`config.mk`:
```
export PLATFORM = asap7
export DESIGN_NAME = render_scheduler
export DESIGN_NICKNAME = d
export VERILOG_FILES = /design/src/rtl/render_scheduler.sv
export SDC_FILE = /design/constraint.sdc
export NUM_CORES = 1
export LEC_CHECK = 0
export BUFFER_PORTS_ARGS = -buffer_cell BUFx2_ASAP7_75t_R
export CAP_MARGIN = 20
export CORE_ASPECT_RATIO = 1.4
export CORE_MARGIN = 2
export CORE_UTILIZATION = 53
export CORNER = WC
export DETAILED_ROUTE_END_ITERATION = 10
export PLACE_DENSITY_LB_ADDON = 0.12
export SETUP_SLACK_MARGIN = 15.0
export SKIP_LAST_GASP = 1
export SLEW_MARGIN = 20
export SYNTH_ARGS = -nofsm -noshare
export SYNTH_HDL_FRONTEND = slang
export SYNTH_SLANG_ARGS = --single-unit
```
`constraint.sdc`:
```
# times in ps, capacitances in fF
create_clock -name clk_33m -period 515 [get_ports clk_33m]
set_input_delay 25.75 -clock clk_33m [delete_from_list [all_inputs] [get_ports clk_33m]]
set_output_delay 25.75 -clock clk_33m [all_outputs]
set_load 2 [all_outputs]
```
`src/rtl/render_scheduler.sv`:
```
// ---------------------------------------------------------------------------
// render_scheduler
//
// Per-frame sequencer in the clk_33m domain. It sits between the VGA frame
// timing, the painter and the runner game logic. Every frame it restarts the
// painter, waits for the paint pass to finish, then issues exactly one game
// logic tick. Because of this ordering the sprite/position list only changes
// between paint passes. Paint overruns are queued one deep, and a watchdog
// ends a hung paint pass.
//
// Optional feature macro: RENDER_SCHED_STATS_EN
//   When defined, an extra output overrun_cnt counts frame_start pulses that
//   arrive while a frame is in flight or already queued. The count saturates.
//
// Parameters
//   CLEAR_CYCLES    cycles painter_rst is held high per frame (>=1)
//   TIMEOUT_CYCLES  max PAINT cycles before the pass is abandoned (>=2)
//   CNT_W           width of the frame / overrun counters
//
// Ports
//   clk_33m           in   sole clock, all logic on posedge
//   reset_n           in   asynchronous active-low reset
//   enable            in   1 = run frames, 0 = stop at next frame boundary
//   frame_start       in   1-cycle pulse, synchronous to clk_33m
//   painter_finished  in   level from painter, 1 = current pass done
//   painter_rst       out  painter restart, active high
//   logic_tick        out  1-cycle pulse, advance game logic one step
//   busy              out  1 while in CLEAR / PAINT / TICK
//   frame_cnt         out  frames completed, wraps
//   overrun_cnt       out  (RENDER_SCHED_STATS_EN only) saturating overrun count
//   timeout_flag      out  sticky, a PAINT pass hit the watchdog
// ---------------------------------------------------------------------------
module render_scheduler #(
  parameter int CLEAR_CYCLES   = 4,
  parameter int TIMEOUT_CYCLES = 500000,
  parameter int CNT_W          = 16
) (
  input  logic             clk_33m,
  input  logic             reset_n,
  input  logic             enable,
  input  logic             frame_start,
  input  logic             painter_finished,
  output logic             painter_rst,
  output logic             logic_tick,
  output logic             busy,
  output logic [CNT_W-1:0] frame_cnt,
`ifdef RENDER_SCHED_STATS_EN
  output logic [CNT_W-1:0] overrun_cnt,
`endif
  output logic             timeout_flag
);

  // Counter widths only need to reach LAST (= count - 1).
  localparam int CLR_W = (CLEAR_CYCLES > 1) ? $clog2(CLEAR_CYCLES) : 1;
  localparam int WD_W  = $clog2(TIMEOUT_CYCLES);

  localparam logic [CLR_W-1:0] CLR_LAST = CLR_W'(CLEAR_CYCLES - 1);
  localparam logic [WD_W-1:0]  WD_LAST  = WD_W'(TIMEOUT_CYCLES - 1);

  typedef enum logic [1:0] {
    IDLE  = 2'd0,
    CLEAR = 2'd1,
    PAINT = 2'd2,
    TICK  = 2'd3
  } state_t;

  state_t           state;
  state_t           next_state;
  logic             pending;
  logic [CLR_W-1:0] clear_cnt;
  logic [WD_W-1:0]  wd_cnt;

  logic             painter_rst_d;
  logic             logic_tick_d;
  logic             busy_d;
  logic             pending_d;
  logic             restart;
  logic             paint_done;
  logic             timeout_hit;

  // Next-state and next-output decode. All outputs are registered from the
  // next state, so each output changes in the same cycle as the state it
  // belongs to.
  always_comb begin
    next_state  = state;
    paint_done  = 1'b0;
    timeout_hit = 1'b0;

    // While wd_cnt is 0 we are in the first PAINT cycle. A finished level
    // seen there can still be stale from the previous pass, so it is ignored.
    if (state == PAINT) begin
      paint_done  = (wd_cnt != '0) && painter_finished;
      timeout_hit = (wd_cnt == WD_LAST) && !paint_done;
    end

    case (state)
      IDLE: begin
        if (enable && (frame_start || pending)) begin
          next_state = CLEAR;
        end
      end
      CLEAR: begin
        if (clear_cnt == CLR_LAST) begin
          next_state = PAINT;
        end
      end
      PAINT: begin
        if (paint_done || timeout_hit) begin
          next_state = TICK;
        end
      end
      TICK: begin
        // A queued frame (or one arriving right now) starts without first
        // passing through IDLE, so a backlog costs no extra cycle.
        if (enable && (pending || frame_start)) begin
          next_state = CLEAR;
        end else begin
          next_state = IDLE;
        end
      end
      default: next_state = IDLE;
    endcase

    restart = (next_state == CLEAR) && ((state == IDLE) || (state == TICK));

    // The pending slot is one deep: consuming it wins over a new pulse.
    // Pulses while it is already set are simply absorbed.
    pending_d = pending;
    if (restart) begin
      pending_d = 1'b0;
    end else if (frame_start && (state != IDLE)) begin
      pending_d = 1'b1;
    end

    painter_rst_d = (next_state == IDLE) || (next_state == CLEAR);
    logic_tick_d  = (next_state == TICK);
    busy_d        = (next_state != IDLE);
  end

  // State register plus the registered outputs and sticky flags.
  always_ff @(posedge clk_33m or negedge reset_n) begin
    if (!reset_n) begin
      state        <= IDLE;
      pending      <= 1'b0;
      painter_rst  <= 1'b1;
      logic_tick   <= 1'b0;
      busy         <= 1'b0;
      frame_cnt    <= '0;
      timeout_flag <= 1'b0;
    end else begin
      state       <= next_state;
      pending     <= pending_d;
      painter_rst <= painter_rst_d;
      logic_tick  <= logic_tick_d;
      busy        <= busy_d;
      if (logic_tick_d) begin
        frame_cnt <= frame_cnt + 1'b1;
      end
      if (timeout_hit) begin
        timeout_flag <= 1'b1;
      end
    end
  end

  // CLEAR length counter and PAINT watchdog. Each one restarts from 0
  // whenever its state is entered.
  always_ff @(posedge clk_33m or negedge reset_n) begin
    if (!reset_n) begin
      clear_cnt <= '0;
      wd_cnt    <= '0;
    end else begin
      if ((state == CLEAR) && (next_state == CLEAR)) begin
        clear_cnt <= clear_cnt + 1'b1;
      end else begin
        clear_cnt <= '0;
      end
      if ((state == PAINT) && (next_state == PAINT)) begin
        wd_cnt <= wd_cnt + 1'b1;
      end else begin
        wd_cnt <= '0;
      end
    end
  end

`ifdef RENDER_SCHED_STATS_EN
  // An overrun is a frame_start that cannot be serviced right away. This is
  // the case when a frame is in flight or one is already queued.
  always_ff @(posedge clk_33m or negedge reset_n) begin
    if (!reset_n) begin
      overrun_cnt <= '0;
    end else if (frame_start && (busy || pending) && (overrun_cnt != '1)) begin
      overrun_cnt <= overrun_cnt + 1'b1;
    end
  end
`else
  // Statistics build option not selected: no overrun counter.
`endif

endmodule
```
# After elaboration in Yosys (flattened, before gate mapping)

Cells that the tools add are included.

Register bits: 44
Input port bits: 5
Output and inout port bits: 20

Add/sub/neg operators: 3
Equality and inequality tests: 8
Muxes and demuxes: 11
Reductions and logical operators: 18

Operators by type and width:

| kind                                                                  | number |
|---|---|
| 19-bit by 1-bit adder with 19-bit output, second input constant       | 1 |
| 19-bit equality test, second input constant                           | 1 |
| 19-bit two-way mux                                                    | 1 |
| 19-bit nonzero test                                                   | 1 |
| 16-bit by 1-bit adder with 16-bit output, second input constant       | 1 |
| 2-bit equality test, second input constant                            | 5 |
| 2-bit two-way mux                                                     | 4 |
| 2-bit case mux with 4 select lines                                    | 1 |
| 1-bit logical AND                                                     | 7 |
| 2-bit nonzero test                                                    | 3 |
| 1-bit two-way mux                                                     | 5 |
| 2-bit by 1-bit equality test with 1-bit output, second input constant | 2 |
| 2-bit zero test                                                       | 2 |
| 1-bit logical OR                                                      | 4 |
| 2-bit by 1-bit adder with 2-bit output, second input constant         | 1 |
| 1-bit zero test                                                       | 1 |

# Logic depth before layout (Yosys ltp)

Gate-level depths: netlist (run 1).

Word-level depth: 11
Mapped depth: 8
Gate-level depth less buffers: 5

# Least setup slack after synthesis (run 1)

Ideal clock, no wire load.

Path type: reg2reg
Start: reg wd_cnt[0]
End: reg wd_cnt[15]
Setup time: 33.2 ps
Data arrival time: 500.3 ps
Path slack: -18.5 ps
Stages on the path, launching flop included: 7
Cells stage by stage: DFFASRHQNx1 -> OR5x1 -> BUFx3 -> OR5x1 -> OR5x1 -> XOR2x2 -> AND2x4

Word-level cells in the longest chain between the ends: 11
Elaborated cells between the ends (all ways): 14

Ends and longest elaborated chain:

| item                               | line | text |
|---|---|---|
| start, declared                    | 71   | `logic [WD_W-1:0] wd_cnt;` |
| start signal, assigned             | 178  | `wd_cnt <= wd_cnt + 1'b1;` |
| 19-bit nonzero test                | 92   | `paint_done = (wd_cnt != '0) && painter_finished;` |
| 1-bit logical AND                  | 92   |  |
| 1-bit zero test                    | 93   | `timeout_hit = (wd_cnt == WD_LAST) && !paint_done;` |
| 1-bit logical AND                  | 93   |  |
| 1-bit two-way mux                  | 91   | `if (state == PAINT) begin` |
| 1-bit logical OR                   | 108  | `if (paint_done \|\| timeout_hit) begin` |
| 2-bit two-way mux                  | 108  |  |
| 2-bit case mux with 4 select lines | 96   | `case (state)` |
| 2-bit equality test                | 177  | `if ((state == PAINT) && (next_state == PAINT)) begin` |
| 1-bit logical AND                  | 177  |  |
| 19-bit two-way mux (*)             | 177  |  |

Every way passes the cells marked *; elsewhere a longest branch is shown, timed or not.
A chain may end at the register's enable or synchronous reset.

# Final worst setup path (run 1)

Start: reg wd_cnt[4]
End: reg wd_cnt[14]

The elaborated chain is that of the path after synthesis.

==> results of run 1 <==
-- Yosys cell counts (3+ instances only) --
cell         count  share of area (%)
DFFASRHQNx1     44                 51
OAI21x1          4                1.4
OR3x1           11                2.9
XNOR2x2         16                7.8
OA21x2           4                1.2
INVx1           33                4.4
XOR2x2           5                2.5
AND3x1          17                4.5
AND2x2           6                1.6
BUFx2            3               0.67
OR4x1            8                2.5
OR5x1            3                1.1
BUFx3            3               0.80
AND4x1           4                1.2
OA211x2         11                3.9
NOR2x1           8                2.1
OR2x2            8                2.1
NAND2x1         12                3.2
-- logic make-up after synthesis --
group	share of synthesized area (%)
flops	50.98
buf+inv	5.882
simple gates	24.15
xor+xnor	10.29
compound gates	8.556
other cells	0.1337
-- how the worst min path moves through the flow --
stage                     cells after the start  slack (ps)                         to         from
after floorplan                               0         -17      painter_rst$_DFF_PN1_      reset_n
after global placement                        1          76  frame_cnt[14]$_DFFE_PN0P_      reset_n
after detailed placement                      1          75   frame_cnt[3]$_DFFE_PN0P_      reset_n
after CTS                                     5          12        pending$_DFFE_PN0P_  frame_start
after global routing                          5          10        pending$_DFFE_PN0P_  frame_start
final                                         5          17        pending$_DFFE_PN0P_  frame_start
-- stage by stage --
step / power [W] / std cells / setup slack (ps) / TNS (ps)
after floorplan: 0.0001329 / 255 / -5.032 / -9.937
after global placement: 0.0001474 / 351 / 44.15 / 0
after detailed placement: 0.0001481 / 351 / 37.14 / 0
after CTS: 0.0001866 / 363 / 26.49 / 0
after global routing: 0.0001935 / 365 / 19.29 / 0
final: 0.0001848 / 365 / 34.93 / 0
-- layer usage --
| metal | wire length (um) | global-route usage, % | vias to the layer above |
|---|---|---|---|
| M5 | 17 | 1.569 | 0 |
| M1 | - | - | 834 |
| M3 | 299 | 10.84 | 99 |
| M7 | 0 | 0 | - |
| M6 | 0 | 0 | 0 |
| M4 | 43 | 1.409 | 18 |
| M2 | 182 | 9.818 | 1168 |
-- power by group through the flow --
stage	registers (W)	logic, W	clock network (W)
5_1_grt	0.0000836	0.0000681	0.0000418
3_5_place_dp	0.0000849	0.0000632	0
3_3_place_gp	0.0000846	0.0000628	0
6_report	0.0000825	0.0000639	0.0000384
4_1_cts	0.0000827	0.0000645	0.0000394
2_1_floorplan	0.0000842	0.0000487	0
-- worst register-to-register path, stage by stage, from the launching register on --
cell	delay [ps]
DFFASRHQNx1	109
OR5x1	88
OR5x1	85
BUFx2	45
OR4x1	68
NAND2x1	21
AND3x1	39
-- cell type report --
type	count	area (um^2)
tie cells	44	1.925
repair buffers	43	3.193
inverters	33	1.443
fillers	305	18.82
clock buffers	7	0.6415
multi-input cells	128	14.07
flip-flops and latches	44	16.68
well taps	66	1.925
-- flip-flops by register name (all words and copies together) (netlist names) --
name / cells
wd_cnt: 19
frame_cnt: 16
clear_cnt: 2
state: 2
busy: 1
logic_tick: 1
painter_rst: 1
pending: 1
timeout_flag: 1
-- repair_timing --
item / in CTS / in global routing
hold endpoints to repair: 31 / 0
hold buffers: 5 / 0
endpoints found under the setup margin: 0 / 1
setup buffers: 0 / 2
==> impl_metrics.ini, run 1 <==
[global_routing]
grt_max_degree = 31
first_global_vias = 1942
grt_pass1_wl_um = 917
grt-ovfl-total = 0
grt.total_usage_pct = 4.897

[sta]
holdWs_ps = 17.07
report.final.setup_viol = 0
fin_skew_ps = 7.979
min_period_ps = 480.1
fmax_mhz = 2083
tightest_slew_ps = 203.2
rsz0062_at_grt = no
slew_headroom_pct = 36.49
fin_crit_sh_pct = 93.22
slew_violations = 0
hold_violations = 0

[worst_setup_path]
rr_startpoint = wd_cnt[4]$_DFF_PN0_
reg2reg_slack_ps = 35
crit_chain = OR5x1 > OR5x1 > BUFx2 > OR4x1 > NAND2x1 > AND3x1
path_depth = 6
critPathBufInv = 1
worstPathMaxFanout = 5
cp-start-kind = flop
worstSetupPathType = flop to flop
crit_start = wd_cnt[4]$_DFF_PN0_
cp.arrival_ps = 533
r2r_cells = 6
cp_slowest_cell = DFFASRHQNx1
r2r_end = wd_cnt[14]$_DFF_PN0_
setup.worst_path.end = wd_cnt[14]$_DFF_PN0_
crit_top_cell = OR5x1
slowest_delay_ps = 109
end_kind = flop
worstPathRequired_ps = 568
cpLargestDelayFamily = simple AND/OR/NAND/NOR gates

[yosys]
yosysWarningCount = 1
synth_flop_cell = DFFASRHQNx1
synthArstFlopShare_pct = 100.0
syn_area_per_cell_um2 = 0.1543
yosysUniqueCellTypes = 27
syn_area_um2 = 32.72
seq_area_frac_synth_pct = 50.98
ys_seq_elements = 44
synthCells = 212

[drt]
first_pass_iters = 3
routed_wl_um = 542
vias = 2119
wl_per_cell_um = 1.485
drt-initial-drc-count = 40
post_drt_via_cell_ratio = 5.805
drc = 0
ant_nets = 0

[die]
initial_core_util_pct = 55.74
io_pins = 25
dieHeight_um = 13.30
dieArea_um2 = 141.5
coreArea_um2 = 58.70
die_w_um = 10.64
rows = 33

[pwr]
switchingPower_w = 0.00006331
power.density_nw_per_um2 = 4635
clkPwrFrac_pct = 20.8
p_leak_nw = 431.4
internal_power_w = 0.0001211
vdd_ir_drop_max_mv = 1.347
sequentialPowerShare_pct = 44.7
p_sw_share_pct = 34.25
combinationalPowerShare_pct = 34.6

[clocking]
cts_tree = built
cts_buffer_depth = 2
cts_max_level = 2
ctsResizeCount = 0
clk_latency_ps = 79
clk_pin_slew_ps = 53
cts-root-buf = BUFx2
cts_made_buffers = 5
clkSinkCount = 44

[layout]
finish.utilization_pct = 67.93
fin_nets = 304
final_area_um2 = 39.88
n_antenna_cell = 0
final_cell_mix = 47 x BUFx2, 44 x DFFASRHQNx1, 44 x TIEHIx1
drive_above_1_share_pct = 34.78
final_common_cell = BUFx2
syn_to_final_growth_pct = 21.88

[run]
max_cap_viol_count = 0

[placement]
portBuffers = 24
post-dp-hpwl_um = 411.8
placed_area_um2 = 38.72
gp_congestion = 0.5688

[outcome]
status = completed

[hold_path]
holdCritPathClass = input pin to flop
No activity file was read; power rests on OpenSTA's default activity.
==> run 2, diff against run 1 <==
--- a/config.mk
+++ b/config.mk
@@ -9,8 +9,9 @@
 export CAP_MARGIN = 20
 export CORE_ASPECT_RATIO = 1.4
 export CORE_MARGIN = 2
-export CORE_UTILIZATION = 53
+export CORE_UTILIZATION = 54
 export CORNER = WC
+export CTS_BUF_LIST = BUFx8_ASAP7_75t_R
 export DETAILED_ROUTE_END_ITERATION = 10
 export PLACE_DENSITY_LB_ADDON = 0.12
 export SETUP_SLACK_MARGIN = 15.0
==> run 2 against run 1 <==
Maximum frequency grew 2.0%. Non-clock buffer count is 1 higher. Cell count increased by 0.55%. Combinational power rose by 0.9%. Die area is 1.2% lower. Via count up 0.80%. Clock-buffer cell count decreased by 2. Clock power is 39% higher. Sequential power rose by 0.5%. Setup slack improved by 9.3 ps. Worst hold slack worse by 15 ps. Clock skew fell by 4.2 ps.
==> impl_metrics.ini, run 2 (synthesized netlist as in run 1, its figures left out) <==
[outcome]
status = completed

[worst_setup_path]
worstSetupPathType = flop to flop
cp.arrival_ps = 512
r2r_cells = 7
crit_chain = OR5x1 > BUFx2 > INVx1 > AND4x1 > BUFx3 > OA211x2 > XNOR2x2
cp-start-kind = flop
slowest_delay_ps = 94
end_kind = flop
worstPathMaxFanout = 19
critPathBufInv = 3
worstPathRequired_ps = 556
cp_slowest_cell = DFFASRHQNx1
cpLargestDelayFamily = simple AND/OR/NAND/NOR gates
path_depth = 7

[sta]
slew_headroom_pct = 70.41
slew_violations = 0
rsz0062_at_grt = no
tightest_slew_ps = 94.70
fin_skew_ps = 3.810
fin_crit_sh_pct = 91.42
fmax_mhz = 2124
hold_violations = 0
holdWs_ps = 2.038
min_period_ps = 470.8
report.final.setup_viol = 0

[clocking]
clk_pin_slew_ps = 24
postCtsSetupBuffers = 0
cts_made_buffers = 5
cts_tree = built
cts_max_level = 2
clkSinkCount = 44
cts_buffer_depth = 2
cts-root-buf = BUFx8
clk_latency_ps = 69

[drt]
vias = 2136
post_drt_via_cell_ratio = 5.820
first_pass_iters = 4
drt-initial-drc-count = 38
drc = 0
routed_wl_um = 550
wl_per_cell_um = 1.499
ant_nets = 0

[run]
max_cap_viol_count = 0

[global_routing]
grt_pass1_wl_um = 900
grt-ovfl-total = 0
grt_max_degree = 35
first_global_vias = 2002
grt.total_usage_pct = 4.872

[layout]
n_antenna_cell = 0
final_cell_mix = 44 x DFFASRHQNx1, 44 x TIEHIx1, 40 x BUFx2
final_area_um2 = 40.65
multi_input_area_um2 = 14.07
biggestRegsByFlops = wd_cnt: 19 flops, frame_cnt: 16 flops
largest_reg_flops = 19
syn_to_final_growth_pct = 24.24
nFillCells = 334
register_area_um2 = 16.68
fin_nets = 305
regMostFlops = wd_cnt
drive_above_1_share_pct = 34.88

[die]
io_pins = 25
coreArea_um2 = 57.74
initial_core_util_pct = 56.67
dieArea_um2 = 139.7
rows = 33
dieHeight_um = 13.21
die_w_um = 10.58

[placement]
placed_area_um2 = 38.97
post-dp-hpwl_um = 407.5
portBuffers = 24
gp_congestion = 0.5281

[hold_path]
hold_depth = 3
holdCritPathClass = input pin to flop

[pwr]
power.density_nw_per_um2 = 4942
p_leak_nw = 449.1
vdd_ir_drop_max_mv = 1.292
==> run 2: changes by cell type in the layout (fill, tap and decap cells not counted) <==
cell / delta
BUFx8: +5
INVx3: +1
BUFx6f: +1
BUFx2: -7
BUFx10: +1
BUFx5: -1
INVx1: +1
INVx2: +1
==> run 2: through the flow <==
step / setup slack, ps / util, % / setup TNS (ps) / power [W] / instances
5_1_grt: 27.69 / 70.40 / 0 / 0.0002086 / 367
3_3_place_gp: 50.09 / 67.50 / 0 / 0.0001475 / 354
6_report: 44.19 / 70.40 / 0 / 0.0002009 / 367
2_1_floorplan: -5.032 / - / -9.937 / 0.0001329 / 255
3_5_place_dp: 48.91 / 67.50 / 0 / 0.0001482 / 354
4_1_cts: 45.70 / 69.32 / 0 / 0.0002006 / 362
==> run 2: layout make-up <==
class | instances | share of cell area, %
timing repair buffer | 44 | 8.752
multi-input combinational | 128 | 34.61
sequential | 44 | 41.03
clock inverter | 3 | 0.4304
tap | 66 | 4.735
tie | 44 | 4.735
clock buffer | 5 | 2.152
inverter | 33 | 3.551
==> run 2: layer usage <==
metal	track usage [%]	up-vias	routed length, um	share of wire (%)
M7	0	-	0	0
M6	0	0	0	0
M3	10.40	89	292	53
M1	-	837	-	-
M2	9.890	1193	203	37
M4	1.539	17	37	6.7
M5	1.762	0	17	3.1
==> run 2: path summary, 6_finish.rpt <==
check	from	to	slack, ps
setup / recovery	wd_cnt[1]$_DFF_PN0_	frame_cnt[8]$_DFFE_PN0P_	44
hold / removal	enable	pending$_DFFE_PN0P_	2
setup reg to reg	wd_cnt[1]$_DFF_PN0_	frame_cnt[8]$_DFFE_PN0P_	44
hold reg to reg	timeout_flag$_DFFE_PN0P_	timeout_flag$_DFFE_PN0P_	108
max in group asynchronous	reset_n	wd_cnt[5]$_DFF_PN0_	420
min in group asynchronous	reset_n	clear_cnt[0]$_DFF_PN0_	19
==> run 2: where the power goes <==
| part | internal (W) | switching, W |
|---|---|---|
| Combinational | 0.0000326 | 0.0000316 |
| Sequential | 0.0000738 | 0.00000900 |
| Clock | 0.0000272 | 0.0000263 |
| Total | 0.000134 | 0.0000668 |
==> run 2: timing repair <==
item	in CTS	in global routing
resized for setup	0	0
hold buffers	0	3
endpoints found under the hold margin	0	28
==> run 2: tightest hold or removal path, delay by kind of cell <==
kind / cells / cell delay [ps]
buffers and inverters: 1 / 21
AOI/OAI and AO/OA: 2 / 46
==> run 3, diff against run 2 <==
==> constraint.sdc (replaced) <==
# times in ps, capacitances in fF
create_clock -name clk_33m -period 490 [get_ports clk_33m]
set_input_delay 24.5 -clock clk_33m [delete_from_list [all_inputs] [get_ports clk_33m]]
set_output_delay 24.5 -clock clk_33m [all_outputs]
set_load 2 [all_outputs]
==> run 3 against run 2 <==
The run now ends with hold timing unresolved. Sequential power is 5.3% higher. Final area is 1.0% lower. Largest cell class unchanged. Maximum frequency is 1.1% higher. Worst hold slack worse by 3.3 ps. Utilization is 0.73 points lower. Non-clock buffer count is 2 lower. Power is 3.7% higher. Highest routed layer unchanged. Die area stayed put. Critical path depth is 1 lower.
==> impl_metrics.ini, run 3 (synthesized netlist as in run 1, its figures left out) <==
[sta]
tns_ps = 0
tightest_slew_ps = 218.6
slew_headroom_pct = 31.69
fin_crit_sh_pct = 95.02
hold_violations = 9
report.final.setup_viol = 0
min_period_ps = 465.6
rsz0062_at_grt = no
fmax_mhz = 2148
slew_violations = 0
fin_skew_ps = 4.171
holdWs_ps = -1.259

[layout]
final_area_um2 = 40.23
final_cell_mix = 44 x DFFASRHQNx1, 44 x TIEHIx1, 39 x BUFx2
regMostFlops = wd_cnt
largest_reg_flops = 19
syn_to_final_growth_pct = 22.95
n_antenna_cell = 0
fin_nets = 303
drive_above_1_share_pct = 34.45
biggestRegsByFlops = wd_cnt: 19 flops, frame_cnt: 16 flops

[hold_path]
holdCritPathClass = input pin to asynchronous set/reset pin

[drt]
wl_m2_um = 195
drc = 0
ant_nets = 0
routed_wl_um = 549
wl_per_cell_um = 1.504
post_drt_via_cell_ratio = 5.816
first_pass_iters = 3
vias = 2123
wl_m4_um = 30
dr_wl_m3_um = 309
drt-initial-drc-count = 16

[worst_setup_path]
worstPathMaxFanout = 4
cp.arrival_ps = 506
r2r_end = wd_cnt[14]$_DFF_PN0_
cpLargestDelayFamily = simple AND/OR/NAND/NOR gates
crit_chain = OR5x1 > OR5x1 > BUFx2 > OR4x1 > NAND2x1 > AND3x1
cp-start-kind = flop
worstPathRequired_ps = 530
worstSetupPathType = flop to flop
r2r_cells = 6
cp_slowest_cell = DFFASRHQNx1
end_kind = flop
reg2reg_slack_ps = 24
rr_startpoint = wd_cnt[1]$_DFF_PN0_
slowest_delay_ps = 94
critPathBufInv = 1
crit_top_cell = OR5x1

[run]
max_cap_viol_count = 0

[global_routing]
grt.total_usage_pct = 4.976
grt-ovfl-total = 0
grt_pass1_wl_um = 935
first_global_vias = 2074
grt_max_degree = 34

[pwr]
power.density_nw_per_um2 = 5180
vdd_ir_drop_max_mv = 1.744
p_leak_nw = 441.5

[outcome]
violations = hold timing
status = finished with violations

[die]
coreArea_um2 = 57.74
rows = 33
die_w_um = 10.58
dieArea_um2 = 139.7
initial_core_util_pct = 56.67
dieHeight_um = 13.21
io_pins = 25

[clocking]
cts_tree = built
clk_pin_slew_ps = 24
cts_max_level = 2
cts_buffer_depth = 2
clk_latency_ps = 68
cts_made_buffers = 5
clkSinkCount = 44
cts-root-buf = BUFx8

[placement]
portBuffers = 24
placed_area_um2 = 39.06
gp_congestion = 0.5421
post-dp-hpwl_um = 422.9
[run 3: timing repair]
item,in CTS,in global routing
hold buffers,0,0
gates resized for setup,0,2
pin swaps,0,1
setup buffers,1,0
setup endpoints to repair,1,13
[run 3: metrics by stage]
| stage | utilization (%) | std cells | worst slack [ps] | total power [W] | hold WS, ps |
|---|---|---|---|---|---|
| 2_1_floorplan | - | 255 | -30.02 | 0.0001397 | -18.34 |
| 3_3_place_gp | 67.65 | 356 | 13.68 | 0.0001550 | 75.42 |
| 3_5_place_dp | 67.65 | 356 | 13.18 | 0.0001553 | 76.57 |
| 4_1_cts | 69.60 | 365 | 18.69 | 0.0002096 | 0.9493 |
| 5_1_grt | 69.67 | 365 | 15.24 | 0.0002169 | 1.591 |
| 6_report | 69.67 | 365 | 24.38 | 0.0002084 | -1.259 |
[run 3: per-layer routing]
metal / part of all wire, % / vias to the layer above / track usage (%)
M5: 2.4 / 0 / 1.358
M6: 0 / 0 / 0
M3: 56 / 88 / 11.39
M4: 5.5 / 24 / 1.452
M1: - / 833 / -
M7: 0 / - / 0
M2: 36 / 1178 / 9.677
[run 3: area by class of cell]
| type | count | area, um^2 |
|---|---|---|
| multi-input combinational | 128 | 14.07 |
| sequential | 44 | 16.68 |
| fill | 321 | 17.51 |
| clock inverter | 3 | 0.1750 |
| tap | 66 | 1.925 |
| clock buffer | 5 | 0.8748 |
| timing repair buffer | 42 | 3.135 |
| tie | 44 | 1.925 |
| inverter | 33 | 1.443 |
[run 3: where the power goes]
group | internal, W | switching, W
Sequential | 0.0000777 | 0.00000958
Clock | 0.0000286 | 0.0000266
Combinational | 0.0000330 | 0.0000326
[run 3: worst max path at each step]
stage,from,to,slack (ps),depth (start not counted)
global placement,wd_cnt[8]$_DFF_PN0_,wd_cnt[14]$_DFF_PN0_,14,6
CTS,wd_cnt[1]$_DFF_PN0_,wd_cnt[14]$_DFF_PN0_,19,6
global route,wd_cnt[1]$_DFF_PN0_,wd_cnt[14]$_DFF_PN0_,15,6
detailed placement,wd_cnt[8]$_DFF_PN0_,wd_cnt[14]$_DFF_PN0_,13,6
floorplan,wd_cnt[1]$_DFF_PN0_,wd_cnt[15]$_DFF_PN0_,-30,6
finish,wd_cnt[1]$_DFF_PN0_,wd_cnt[14]$_DFF_PN0_,24,6
[run 3: worst register-to-register path: stages, from the launching register on]
cell	delay (ps)
DFFASRHQNx1	94
OR5x1	80
OR5x1	88
BUFx2	49
OR4x1	69
NAND2x1	21
AND3x1	38
